## config.mk

```make
export PLATFORM = asap7
export DESIGN_NAME = stage_pipeline
export DESIGN_NICKNAME = d
export VERILOG_FILES = /design/src/rtl/stage_pipeline.sv
export SDC_FILE = /design/constraint.sdc
export NUM_CORES = 1
export LEC_CHECK = 0
export ABC_AREA = 1
export ABC_CLOCK_PERIOD_IN_PS = 790
export BUFFER_PORTS_ARGS = -buffer_cell BUFx4_ASAP7_75t_R
export CORE_MARGIN = 1.2
export CORE_UTILIZATION = 45
export CORNER = TC
export DETAILED_ROUTE_END_ITERATION = 16
export PLACE_DENSITY_LB_ADDON = 0.2
export REMOVE_ABC_BUFFERS = 1
export SLEW_MARGIN = 20
export SYNTH_ARGS = -nofsm -noshare
export SYNTH_HDL_FRONTEND = slang
export SYNTH_SLANG_ARGS = --single-unit
```

## constraint.sdc

```tcl
# times in ps, capacitances in fF
create_clock -name clk -period 790 [get_ports clk]
set_clock_uncertainty 10 [all_clocks]
set_input_delay 158 -clock clk [delete_from_list [all_inputs] [get_ports clk]]
set_output_delay 158 -clock clk [all_outputs]
set_load 10 [all_outputs]
```

## src/rtl/stage_pipeline.sv

```systemverilog
// rtl/stage_pipeline.sv - valid/ready stage pipeline with per-stage flush and global freeze
module stage_pipeline #(
    parameter int WIDTH = 32,
    parameter int DEPTH = 4,
    parameter int CW    = $clog2(DEPTH + 1)
) (
    input  logic             clk,
    input  logic             rst,
    input  logic             in_valid,
    input  logic [WIDTH-1:0] in_data,
    output logic             in_ready,
    output logic             out_valid,
    output logic [WIDTH-1:0] out_data,
    input  logic             out_ready,
    input  logic [DEPTH-1:0] flush,
    input  logic             freeze,
    output logic [CW-1:0]    count
);

    // Stage 0 is the input side, stage DEPTH-1 drives the output.
    logic [DEPTH-1:0] v;
    logic [WIDTH-1:0] d [DEPTH];

    logic [DEPTH-1:0] lv;
    logic [DEPTH-1:0] adv;
    logic [DEPTH-1:0] src_valid;
    logic [WIDTH-1:0] src_data [DEPTH];

    // A flushed entry is dead this cycle: never forwarded and never presented.
    assign lv = v & ~flush;

    // Advance enables ripple from the output end: a stage moves when it is
    // empty (or dead) or when the stage downstream of it moves.
    always_comb begin
        logic carry;
        carry = out_ready & ~freeze;
        adv   = '0;
        for (int k = DEPTH - 1; k >= 0; k--) begin
            carry  = ~freeze & (~lv[k] | carry);
            adv[k] = carry;
        end
    end

    // Each stage loads from its upstream neighbour; stage 0 loads from the port.
    always_comb begin
        src_valid[0] = in_valid;
        src_data[0]  = in_data;
        for (int k = 1; k < DEPTH; k++) begin
            src_valid[k] = lv[k-1];
            src_data[k]  = d[k-1];
        end
    end

    // Stage registers: shift on advance, otherwise hold while letting flush clear the valid.
    always_ff @(posedge clk or posedge rst) begin
        if (rst) begin
            v <= '0;
            for (int k = 0; k < DEPTH; k++) begin
                d[k] <= '0;
            end
        end else begin
            for (int k = 0; k < DEPTH; k++) begin
                if (adv[k]) begin
                    v[k] <= src_valid[k];
                    // Data only moves with a live entry so a bubble leaves the old payload.
                    if (src_valid[k]) begin
                        d[k] <= src_data[k];
                    end
                end else begin
                    v[k] <= lv[k];
                end
            end
        end
    end

    // Occupancy is the population count of the registered valid bits.
    always_comb begin
        count = '0;
        for (int k = 0; k < DEPTH; k++) begin
            count = count + CW'(v[k]);
        end
    end

    assign in_ready  = adv[0];
    assign out_valid = lv[DEPTH-1] & ~freeze;
    assign out_data  = d[DEPTH-1];

endmodule

```

== Word level (Yosys, flattened, before mapping) ==
Cells that the tools add are included.
Cells by class
  bitwise logic cells: 17
  muxes and demuxes: 4
  $add $sub $neg: 3
  reduce and logical (&&, ||, !) cells: 4
Operators by type and width (number)
  $reduce_and A2 Y1: 4
  $and A1 B1 Y1: 6
  $not A1 Y1: 5
  $and A4 B4 Y4: 1
  $mux W1: 4
  $not A4 Y4: 1
  $or A1 B1 Y1: 4
  $add A2 B1 Y3: 1
  $add A3 B1 Y3: 1
  $add A1 B1 Y2: 1
Storage, ports and cells
  logic and storage cells: 33
  output and inout port bits: 37
  input bits: 41
  register bits: 132

== Logic depth before layout (Yosys ltp) ==
Gate-level depths: netlist (run 1).
  depth in word-level cells: 12
  mapped depth: 9
  gate-level depth less buffers: 8

== Worst setup path before layout (run 1) ==
Ideal clock, no wire load.
  path kind: input -> output
  from: in freeze
  to: out in_ready
  cell stages on the path: 7
  setup slack: 315.6 ps
  path buffers: 2
  arrival: 306.4 ps
  data required time: 622.0 ps
  cells stage by stage: BUFx6f NOR2x2 NOR2x2 AOI21x1 NOR2x1 AOI21x1 BUFx6f
Between the ends
  word-level cells in the longest chain between the ends: 10
RTL lines
  start, declared: RTL line 16  | input logic freeze,
  $not A1 Y1 *: RTL line 36, 39
  $and A1 B1 Y1: RTL line 36  | carry = out_ready & ~freeze;
  $or A1 B1 Y1: RTL line 39  | carry = ~freeze & (~lv[k] | carry);
  $and A1 B1 Y1: RTL line 39
  $or A1 B1 Y1: RTL line 39
  $and A1 B1 Y1: RTL line 39
  $or A1 B1 Y1: RTL line 39
  $and A1 B1 Y1: RTL line 39
  $or A1 B1 Y1: RTL line 39
  $and A1 B1 Y1 *: RTL line 39
  end, declared: RTL line 11  | output logic in_ready,
Mark *: on every way between the ends. The rest lies on a longest branch, timed or not.

== Worst setup path in the final report (run 1) ==
  from: in flush[3]
  to: out in_ready
Between the ends
  word-level cells in the longest chain between the ends: 11
RTL lines
  start, declared: RTL line 15  | input logic [DEPTH-1:0] flush,
  $not A4 Y4: RTL line 30  | assign lv = v & ~flush;
  $and A4 B4 Y4: RTL line 30
  $not A1 Y1: RTL line 39
  $or A1 B1 Y1: RTL line 39
  $and A1 B1 Y1: RTL line 39
  $or A1 B1 Y1: RTL line 39
  $and A1 B1 Y1: RTL line 39
  $or A1 B1 Y1: RTL line 39
  $and A1 B1 Y1: RTL line 39
  $or A1 B1 Y1: RTL line 39
  $and A1 B1 Y1: RTL line 39
Every way passes these cells.

==> run summary, run 1 <==
The sum of net half-perimeters after detailed placement is 1062 um. The count of maximum capacitance violations came out at 0. The number of diodes added for antenna fixing is 0. The post-synthesis share of cell area spent on xor and xnor gates is 0.003340. The first TritonRoute pass finished after 3 iterations. The library cells used most frequently in the layout, excluding fill and tap cells, are DFFASRHQNx1_ASAP7_75t_R, TIEHIx1_ASAP7_75t_R, INVx1_ASAP7_75t_R. The cell area after synthesis came out at 96.04 um2. The nature of the critical path endpoint is an output pin. After clock tree synthesis, the clock-pin slew on the worst setup and hold paths is 15 ps. The wire length after detailed routing came out at 1588 um.

Synthesis handed over a netlist of 625 instances. The pin slew with the least headroom to its limit came out at 219.6 ps. The share of the synthesized area in compound gates (AO/OA/AOI/OAI) is 0.1860. The number of clock sinks is 132. The setup check on the worst reg-to-reg path leaves a slack of about 330 ps. Across every metal layer, demand over resource in global routing totals 0.07057.

The tightest min-delay check is of the flip-flop to flip-flop type. The end-of-flow core utilization is 0.5449. Of all nets on the critical path, the largest fanout is 33. The full die area came out at 289.3 um2. The ratio of final minimum period to clock period is 0.7106. The count of buffers added by post-CTS timing repair for setup came out at 0. Hold timing on the final database bottoms out at a slack of 41.01 ps. The flip-flop and latch count after synthesis came out at 132. For this run, the number of Yosys warnings is 1. For the worst setup path, the data arrival time is a little under 400 ps. The H-tree level count came out at 4.

The flow ran to the end, and the final reports show no timing, DRC or antenna violations. The maximum achievable frequency came out at 1.781 GHz. The final weighted congestion of routability-driven global placement came out at 0.5199.

Buffers inserted during clock tree synthesis total 17. The pin count of the biggest net entering global routing is 79. In this run the tightest slew margin relative to its limit is 0.3136. Once the clock tree was built, the resizer swapped 0 gates to a different size. Pin placement for this block handled 78 I/O pins.

The number of placement rows came out at 53. The reported leakage power is between 60 and 70 nW. The antenna violation net count after detailed routing came out at 0. The startpoint kind of the worst setup timing path is an input port.

The via count of the routed design is 5541. The final count of hold timing violations is 0. Setup repair after global routing left no endpoint under its margin. The number of violations reported at the end of detailed-routing iteration 0 is 75. Buffers inserted to repair hold after CTS numbered 0. The routed via count divided by cell count came out at 6.082.

The count of placed standard cells including taps is 879. Power comes to 0.0007053 W. The via count of the first global-routing pass came out at 5422.

The total number of nets in the final design came out at around 830. The mean instance size in the synthesized netlist is 0.1537 um2. The number of max-slew violations in the final report came to 0. Of the total synthesized cell area, the portion taken by AND, OR, NAND and NOR gates is 0.1746. The non-filler instance count after layout is 911. TritonCTS built the clock tree. In the final layout, the share of cells above drive strength 1 is 0.2012. Across the VDD grid, the largest voltage drop is 0.001741 V. The time the worst path needs with I/O delays and setup came out at 561.4 ps. The share of the yosys chip area belonging to registers is 0.5210. The clock latency on the worst-skew pair came out at about 83 ps.

The region available for standard cell placement spans between 200 and 250 um2. Adding up every negative setup slack in the final design gives 0 ps. The first global-routing pass estimated 2619 um of wire. The adder-cell share of the synthesized area is 0.002125.

Dividing total power by cell area gives a power density of between 6000 and 7000 nW/um2. In this run the vertical extent of the chip is ~17 um. The number of buffers inserted by port buffering is 77. By area, the combinational part of the netlist is dominated by compound AO/OA/AOI/OAI gates. The total grt overflow is 0.

The worst-case clock buffer depth is 2. The wire length per cell after detailed routing is roughly 1.7 um. The growth of design area from synthesis to finish came out at 17.93%.

The horizontal extent of the die came out at 17.01 um. The tree is rooted in a BUFx4_ASAP7_75t_R. The residual DRC count is 0.

The starting utilization of the core area is 0.4620. The critical path is of the input port to output pin type. The number of setup violations in the final report came out at 0. Synthesis instantiated 23 different standard cells from the library. The required time of the critical path is 622 ps.
[routing by layer]
metal  wire length (um)  GRT usage  share of wire  vias to the layer above
M1                    -          -              -                     2113
M2                  593     0.1527           0.37                     3120
M3                  818     0.1454           0.52                      243
M4                  114    0.02219          0.072                       65
M5                   62    0.02560          0.039                        0
M6                    0          0              0                        0
M7                    0          0              0                        -
[metrics by stage]
| stage | setup WS [ps] | instance area [um2] |
|---|---|---|
| 6_report | 228.6 | 113.3 |
| 2_1_floorplan | 114.3 | 95.69 |
| 4_1_cts | 226.2 | 113.3 |
| 3_3_place_gp | 223.9 | 107.6 |
| 3_5_place_dp | 212.8 | 107.6 |
| 5_1_grt | 218.6 | 113.3 |
[critical path, stage by stage]
cell,delay (ps)
BUFx4_ASAP7_75t_R,21
NOR2x2_ASAP7_75t_R,13
INVx2_ASAP7_75t_R,14
NOR2x2_ASAP7_75t_R,11
AOI21x1_ASAP7_75t_R,14
NOR2x1_ASAP7_75t_R,17
AOI21x1_ASAP7_75t_R,15
BUFx3_ASAP7_75t_R,64
BUFx4_ASAP7_75t_R,63
[sequential cells by signal, indices dropped and copies added (netlist names)]
signal / cells
d: 96
out_data: 32
v: 4
[final cells by class]
type	instances	area, um2
Fill cell	1061	94.61
Inverter	107	4.797
Clock inverter	4	0.3062
Sequential cell	132	50.04
Timing Repair Buffer	87	8.733
Multi-Input combinational cell	315	35.15
Clock buffer	28	5.365
Tap cell	106	3.091
Tie cell	132	5.774
[synthesized netlist by cell type (all sizes together)]
library cell / n / area (um2)
INV: 107 / 4.724
AO22: 1 / 0.1312
DFFASRHQN: 132 / 50.04
XOR2: 2 / 0.3208
OAI21: 65 / 7.582
FA: 1 / 0.2041
BUF: 70 / 6.080
AO31: 1 / 0.2333
NAND2: 2 / 0.1750
NOR2: 105 / 11.11
AO21: 68 / 5.949
TIEHI: 1 / 0.04374
AOI21: 34 / 3.966
AND2: 2 / 0.1750
OR3: 2 / 0.1750
NOR3: 32 / 5.132
[worst paths after layout]
| kind | startpoint | end | cells after the start |
|---|---|---|---|
| worst min register to register | d[100] | d[68] | 1 |
| worst max register to register | v[0] | d[99] | 7 |
| worst max-delay path | flush[3] | in_ready | 9 |
| max in group asynchronous | rst | out_data[31] | 3 |
| worst min-delay path | d[100] | d[68] | 1 |
| min in group asynchronous | rst | d[40] | 2 |
[cells by family (layout without fill, tap and decap cells)]
kind of cell    after synthesis  after routing
compound gates              169            169
xor+xnor                      2              2
fa+ha+maj                     1              1
buf+inv                     177            226
flops                       132            132
other cells                   1            132
simple gates                143            143
[report_power, final]
part / internal (W) / switching, W / leakage (nW)
clock network: 0.000140 / 0.0000774 / 8.23
registers: 0.000243 / 0.0000280 / 22.9
logic: 0.0000798 / 0.000138 / 38.6
(Power assumes the default switching activity.)
==> inputs of run 2 (changes only) <==
--- a/config.mk
+++ b/config.mk
@@ -6,7 +6,7 @@
 export NUM_CORES = 1
 export LEC_CHECK = 0
 export ABC_AREA = 1
-export ABC_CLOCK_PERIOD_IN_PS = 790
+export ABC_CLOCK_PERIOD_IN_PS = 480
 export BUFFER_PORTS_ARGS = -buffer_cell BUFx4_ASAP7_75t_R
 export CORE_MARGIN = 1.2
 export CORE_UTILIZATION = 45
==> constraint.sdc (replaced) <==
# times in ps, capacitances in fF
create_clock -name clk -period 480 [get_ports clk]
set_clock_uncertainty 10 [all_clocks]
set_input_delay 96 -clock clk [delete_from_list [all_inputs] [get_ports clk]]
set_output_delay 96 -clock clk [all_outputs]
set_load 10 [all_outputs]
==> run summary, run 2 (same netlist as run 1, synthesis figures left out) <==
The final count of hold timing violations is 0. The number of violations reported at the end of detailed-routing iteration 0 is 80. The headroom to the max-slew limit is 0.3955.

In this run, post-CTS repair resized a total of 0 instances. During I/O placement, the number of pins put on the boundary was a little under 80. The number of buffers added by the clock tree synthesis step came out at 17. The full die area is roughly 290 um2. The flow ran to the end, and the final reports show no timing, DRC or antenna violations. The number of diodes added for antenna fixing came out at 0.

The startpoint kind of the worst setup timing path is a flip-flop. The core area came out at ~210 um2. The highest ir drop seen on vdd came out at 0.002781 V. The number of detailed-route iterations in the first pass is 3. The clock latency on the worst-skew pair came out at 83 ps. The power per cell area is slightly above 10000 nW/um2. The maximum fanout encountered on the critical timing path came out at 2.

The flip-flop count of the largest register after layout came out at between 90 and 100. At the end of routability-driven placement, the weighted congestion stood at 0.5218. The via count of the first global-routing pass is 5418. The gate family responsible for the most delay along the worst path is flip-flops.

The number of placement rows is 53. The residual DRC count is 0. From left edge to right edge, the die measures 17.01 um. The setup path with the least slack is of type flip-flop to output pin. The completed layout was analyzed and its total power is 0.001157 W. In the layout the commonest cells are DFFASRHQNx1_ASAP7_75t_R, TIEHIx1_ASAP7_75t_R, INVx1_ASAP7_75t_R. The worst hold path belongs to the class input port to flip-flop. The largest single stage delay on the critical path is between 60 and 70 ps. The area of the multi-input gates is approximately 35 um2. The worst hold margin is 35.06 ps. The starting utilization of the core area is 0.4620. The storage element area came out at 50.04 um2. The number of max-slew violations in the final report is 0. The number of hold buffers added after CTS was 0. The required time of the critical path came out at around 370 ps.

The reported leakage power came out at approximately 70 nW. The fraction of final layout cells with drive strength greater than 1 came out at 0.2062. The number of setup violations in the final report is 0. The root buffer cell chosen for the clock tree is BUFx4_ASAP7_75t_R.

For this run, the total global-route usage over all layers was measured as 0.06988. The total number of nets in the final design came out at 839. The die height is 17.01 um.

TritonCTS built the clock tree. The count of buffers added on input and output ports is 77. Among all stages on the critical path, the largest delay is contributed by DFFASRHQNx1_ASAP7_75t_R. The end-of-flow core utilization is 0.5472. The routed via count divided by cell count is 6.046.

The growth of design area from synthesis to finish came out at 18.43%. The signal on the critical path passes through INVx1, FAx1, NOR2x1, XOR2x2, BUFx4. The total grt overflow came out at 0. At the pin with the least slew margin, the transition time is around 190 ps. The clock passes through at most 2 buffers. The wire length after detailed routing came out at approximately 1600 um.

Excluding fillers, the count of instances in the completed layout stands at 916. The number of placed instances, taps included, is 884. The count of maximum capacitance violations came out at 0. The sum of net half-perimeters after detailed placement is between 1000 and 1500 um.

Setup repair after global routing left no endpoint under its margin. The worst setup path is captured at an output pin. The clock transition at the registers of the reported paths is 15 ps. The wire length per cell after detailed routing came out at approximately 1.7 um. The layout has 1083 filler cells. The first global-routing pass estimated 2600 um of wire.

Entering global routing, the biggest net connects 77 pins. The maximum achievable frequency is 2.251 GHz. The time the worst path needs with I/O delays and setup came out at 444.3 ps. Buffers added to address setup during post-CTS repair amount to 0. The H-tree level count came out at 4. In this run the remaining antenna-violating nets after routing total 0. The number of buffer and inverter stages on the critical path came out at 2. The worst endpoint data arrival time came out at 338 ps.

The via count of the routed design is 5538. Of the available clock period, the critical path in the final layout requires 0.9257. Counting flops per register, the top entry is d. The number of clock sinks is approximately 130.
==> run 2: cell count changes in the layout (fill, tap and decap cells not counted) <==
cell | previous run | this run
BUFx6f_ASAP7_75t_R | 0 | 2
BUFx8_ASAP7_75t_R | 4 | 2
BUFx10_ASAP7_75t_R | 22 | 23
BUFx3_ASAP7_75t_R | 10 | 13
BUFx2_ASAP7_75t_R | 1 | 2
==> run 2: worst paths after layout <==
| check | from | end | slack, ps | cells past startpoint |
|---|---|---|---|---|
| max | v[3] | count[1] | 36 | 5 |
| min | in_data[19] | d[115] | 35 | 3 |
| max reg2reg | v[3] | d[127] | 161 | 9 |
| min reg2reg | d[109] | d[77] | 41 | 1 |
| max in group asynchronous | rst | d[47] | 294 | 3 |
| min in group asynchronous | rst | out_data[31] | 40 | 2 |
==> run 2: routing by layer <==
metal  global-route usage  share of wire  vias up  wire, um
M4                0.02206          0.077       69       119
M2                 0.1528           0.38     3105       590
M6                      0              0        0         0
M7                      0              0        -         0
M1                      -              -     2123         -
M3                 0.1414           0.50      239       773
M5                0.02702          0.044        2        68
==> run 2: final cells by class <==
type,count,area share
sequential,132,0.4399
multi-input combinational,315,0.3091
timing repair buffer,92,0.08166
tie,132,0.05076
clock buffer,28,0.04653
inverter,107,0.04217
tap,106,0.02718
clock inverter,4,0.002692
==> run 2: tightest hold or removal path, stage by stage <==
cell	delay, ps
BUFx4_ASAP7_75t_R	22
NOR3x1_ASAP7_75t_R	14
NOR2x2_ASAP7_75t_R	9
==> run 2: where the power goes <==
group	switching, W	internal, W
Combinational	0.000226	0.000132
Clock	0.000127	0.000227
Sequential	0.0000457	0.000399
Total	0.000399	0.000758
==> run 2: per-stage QoR <==
stage	area, um2	setup slack, ps	TNS [ps]
floorplan	95.69	-133.7	-4345
global route	113.7	17.90	0
global placement	108.1	127.7	0
detailed placement	108.1	119.5	0
CTS	113.7	31.05	0
finish	113.7	35.68	0
==> inputs of run 3 (changes only) <==
--- a/config.mk
+++ b/config.mk
@@ -9,7 +9,7 @@
 export ABC_CLOCK_PERIOD_IN_PS = 480
 export BUFFER_PORTS_ARGS = -buffer_cell BUFx4_ASAP7_75t_R
 export CORE_MARGIN = 1.2
-export CORE_UTILIZATION = 45
+export CORE_UTILIZATION = 35
 export CORNER = TC
 export DETAILED_ROUTE_END_ITERATION = 16
 export PLACE_DENSITY_LB_ADDON = 0.2
==> run summary, run 3 (same netlist as run 1, synthesis figures left out) <==
The flow ran to the end, and the final reports show no timing, DRC or antenna violations. The critical path is of the flip-flop to output pin type. The final cell area excluding filler cells came out at 114.1 um2. The tightest min-delay check is of the input port to flip-flop type.

The power per cell area is a little over 10000 nW/um2. The die height came out at 18.96 um. The largest stage delay on the critical path came out at 70 ps.

The flip-flop count of the largest register after layout is 96. For this design, the sink count on the clock tree is 132. Across the VDD grid, the largest voltage drop is roughly 0.0036 V. In this run, the number of DRC markers left after iteration 0 of detailed routing was 78.

The cell sitting at the root of the clock tree is a BUFx4_ASAP7_75t_R. The final count of hold timing violations is 0. The share of total power dissipated in sequential elements is 0.384. Hold repair after CTS inserted 0 buffers. The critical path contains buffers and inverters numbering 2 combined. Leaving out fill and tap cells, the most frequent cells in the layout are DFFASRHQNx1_ASAP7_75t_R, TIEHIx1_ASAP7_75t_R, INVx1_ASAP7_75t_R.

The horizontal extent of the die came out at 18.96 um. Among all stages on the critical path, the largest delay is contributed by DFFASRHQNx1_ASAP7_75t_R. The minimum setup slack in the final design came out at 38.28 ps.

At the pin with the least slew margin, the transition time is 212.4 ps. The pin count of the biggest net entering global routing is 81. The worst-case setup slack after placement is 119.4 ps.

The number of max-slew violations in the final report was 0. The longest clock path from root to sink contains 2 buffers. The switching power is 0.0004096 W. The core area is around 270 um2. In this run the most critical hold path is launched from in_data[0]. The worst hold path depth came out at 3. The cell internal power dissipation is between 0.0007 and 0.0008 W. The setup slack on the worst flop-to-flop path is about 160 ps. The startpoint identified for the worst register-to-register timing path is v[3].

The wire length per cell after detailed routing came out at 1.804 um. The clock latency on the worst-skew pair came out at roughly 84 ps. The floorplan has 60 rows. The time the worst path needs with I/O delays and setup is about 440 ps.

The antenna violation net count after detailed routing is 0. The global-route wire length before repair came out at 2706 um. The number of buffers added by the clock tree synthesis step is 17.

The worst setup path is captured at an output pin. The routed via count divided by cell count is 5.948. The endpoint with the worst hold slack is d[96].

The ratio of final minimum period to clock period came out at 0.9202. The wire length after detailed routing came out at 1672 um. The headroom to the max-slew limit is 0.3362.

Detailed routing inserted a total of 5514 vias. The global routing usage summed across all routing layers came out at 0.05836. Detailed placement finished with a half-perimeter wire length of 1117 um. Of the total power, the clock network draws 0.307.

The final weighted congestion of routability-driven global placement came out at 0.5164. The first detailed-routing pass ran for 3 iterations. The total number of nets in the final design is 836.

The number of setup violations in the final report came out at 0. For this configuration, the core starts out at a cell density of 0.3599. During I/O placement, the number of pins put on the boundary was just under 80. The via count of the first global-routing pass is 5371. The maximum achievable frequency came out at 2.264 GHz. The length in cells of the worst reg-to-reg path came out at 9.

The clock transition at the registers of the reported paths is 15 ps. The residual DRC count is 0. More flip-flops sit in one register than any other, and that register is d.

The full die area is approximately 360 um2. The post-detailed-placement cell area is approximately 110 um2. Setup repair after global routing left no endpoint under its margin. Relative to the synthesized area, the layout overhead comes to 18.76%. The H-tree was split into 4 levels. In this run the critical register-to-register path is captured at d[125].

Traced cell by cell, the critical path runs through INVx1, FAx1, NOR2x1, XOR2x2, BUFx4. After clock tree synthesis, the setup repair step added 0 buffers. The reported leakage power came out at 70.27 nW. STA classifies the critical path startpoint as a flip-flop. The required time of the critical path came out at 374 ps. Of the cells placed in the final design, the portion with a size suffix greater than 1 is 0.2032. Max-cap violations in this run came to 0. The worst endpoint data arrival time came out at between 300 and 400 ps. The share of total power dissipated in combinational logic is 0.310. Global routing finished with a remaining overflow of 0. The setup TNS after final layout is 0 ps.

Of the total power, the share spent switching nets is 0.3532. The repair_antennas step left the layout with diodes totalling 0. TritonCTS built the clock tree. Buffers placed on the I/O ports in this run total 77.

The cell family contributing the most delay on the critical path is flip-flops. The maximum fanout encountered on the critical timing path came out at 2. The number of gates resized after CTS was 0.
-- run 3: cell types whose count changed in the layout (fill, tap and decap cells not counted) --
cell / before / now
BUFx2_ASAP7_75t_R: 2 / 0
BUFx3_ASAP7_75t_R: 13 / 8
BUFx6f_ASAP7_75t_R: 2 / 3
INVx3_ASAP7_75t_R: 4 / 2
INVx4_ASAP7_75t_R: 2 / 3
INVx5_ASAP7_75t_R: 0 / 4
-- run 3: worst register-to-register path, stage delays in order (launching register included) --
cell and delay (ps):
DFFASRHQNx1_ASAP7_75t_R 67, NOR2x2_ASAP7_75t_R 23, INVx2_ASAP7_75t_R 14, NOR2x2_ASAP7_75t_R 11
AOI21x1_ASAP7_75t_R 14, NOR2x1_ASAP7_75t_R 18, AOI21x1_ASAP7_75t_R 18, BUFx3_ASAP7_75t_R 64
AOI21x1_ASAP7_75t_R 44, NOR2x2_ASAP7_75t_R 15
-- run 3: layer usage --
| layer | vias up | routed length (um) | track usage |
|---|---|---|---|
| M1 | 2117 | - | - |
| M2 | 3124 | 641 | 0.1209 |
| M3 | 206 | 869 | 0.1241 |
| M4 | 67 | 95 | 0.01768 |
| M5 | 0 | 65 | 0.02203 |
| M6 | 0 | 0 | 0 |
| M7 | - | 0 | 0 |
-- run 3: area by class of cell --
class	instances	area (um2)
Tie cell	132	5.774
Sequential cell	132	50.04
Multi-Input combinational cell	315	35.15
Fill cell	1258	152.8
Inverter	107	4.797
Clock inverter	7	0.6561
Timing Repair Buffer	89	9.200
Clock buffer	25	4.943
Tap cell	120	3.499
-- run 3: worst max-delay path by stage --
| stage | start | to | depth (start not counted) |
|---|---|---|---|
| 6_report | v[3] | count[1] | 5 |
| 5_1_grt | v[3] | count[1] | 5 |
| 4_1_cts | v[3] | count[1] | 5 |
| 3_5_place_dp | flush[3] | d[99] | 10 |
| 3_3_place_gp | flush[3] | d[122] | 10 |
| 2_1_floorplan | flush[0] | d[103] | 5 |
-- run 3: through the flow --
stage               cells  total power (W)  hold WS (ps)  utilization
finish                927         0.001160         34.13       0.4275
detailed placement    895        0.0008132         45.69       0.4065
floorplan             686        0.0007317         44.69            -
CTS                   927         0.001170         31.62       0.4275
global placement      895        0.0008099         45.43       0.4065
global route          927         0.001197         30.24       0.4275
-- run 3: power by group through the flow --
stage          clock network, W  registers, W  logic (W)
2_1_floorplan                 0      0.000448   0.000284
3_3_place_gp                  0      0.000451   0.000359
3_5_place_dp                  0      0.000452   0.000361
4_1_cts                0.000361      0.000446   0.000363
5_1_grt                0.000371      0.000450   0.000376
6_report               0.000356      0.000445   0.000359
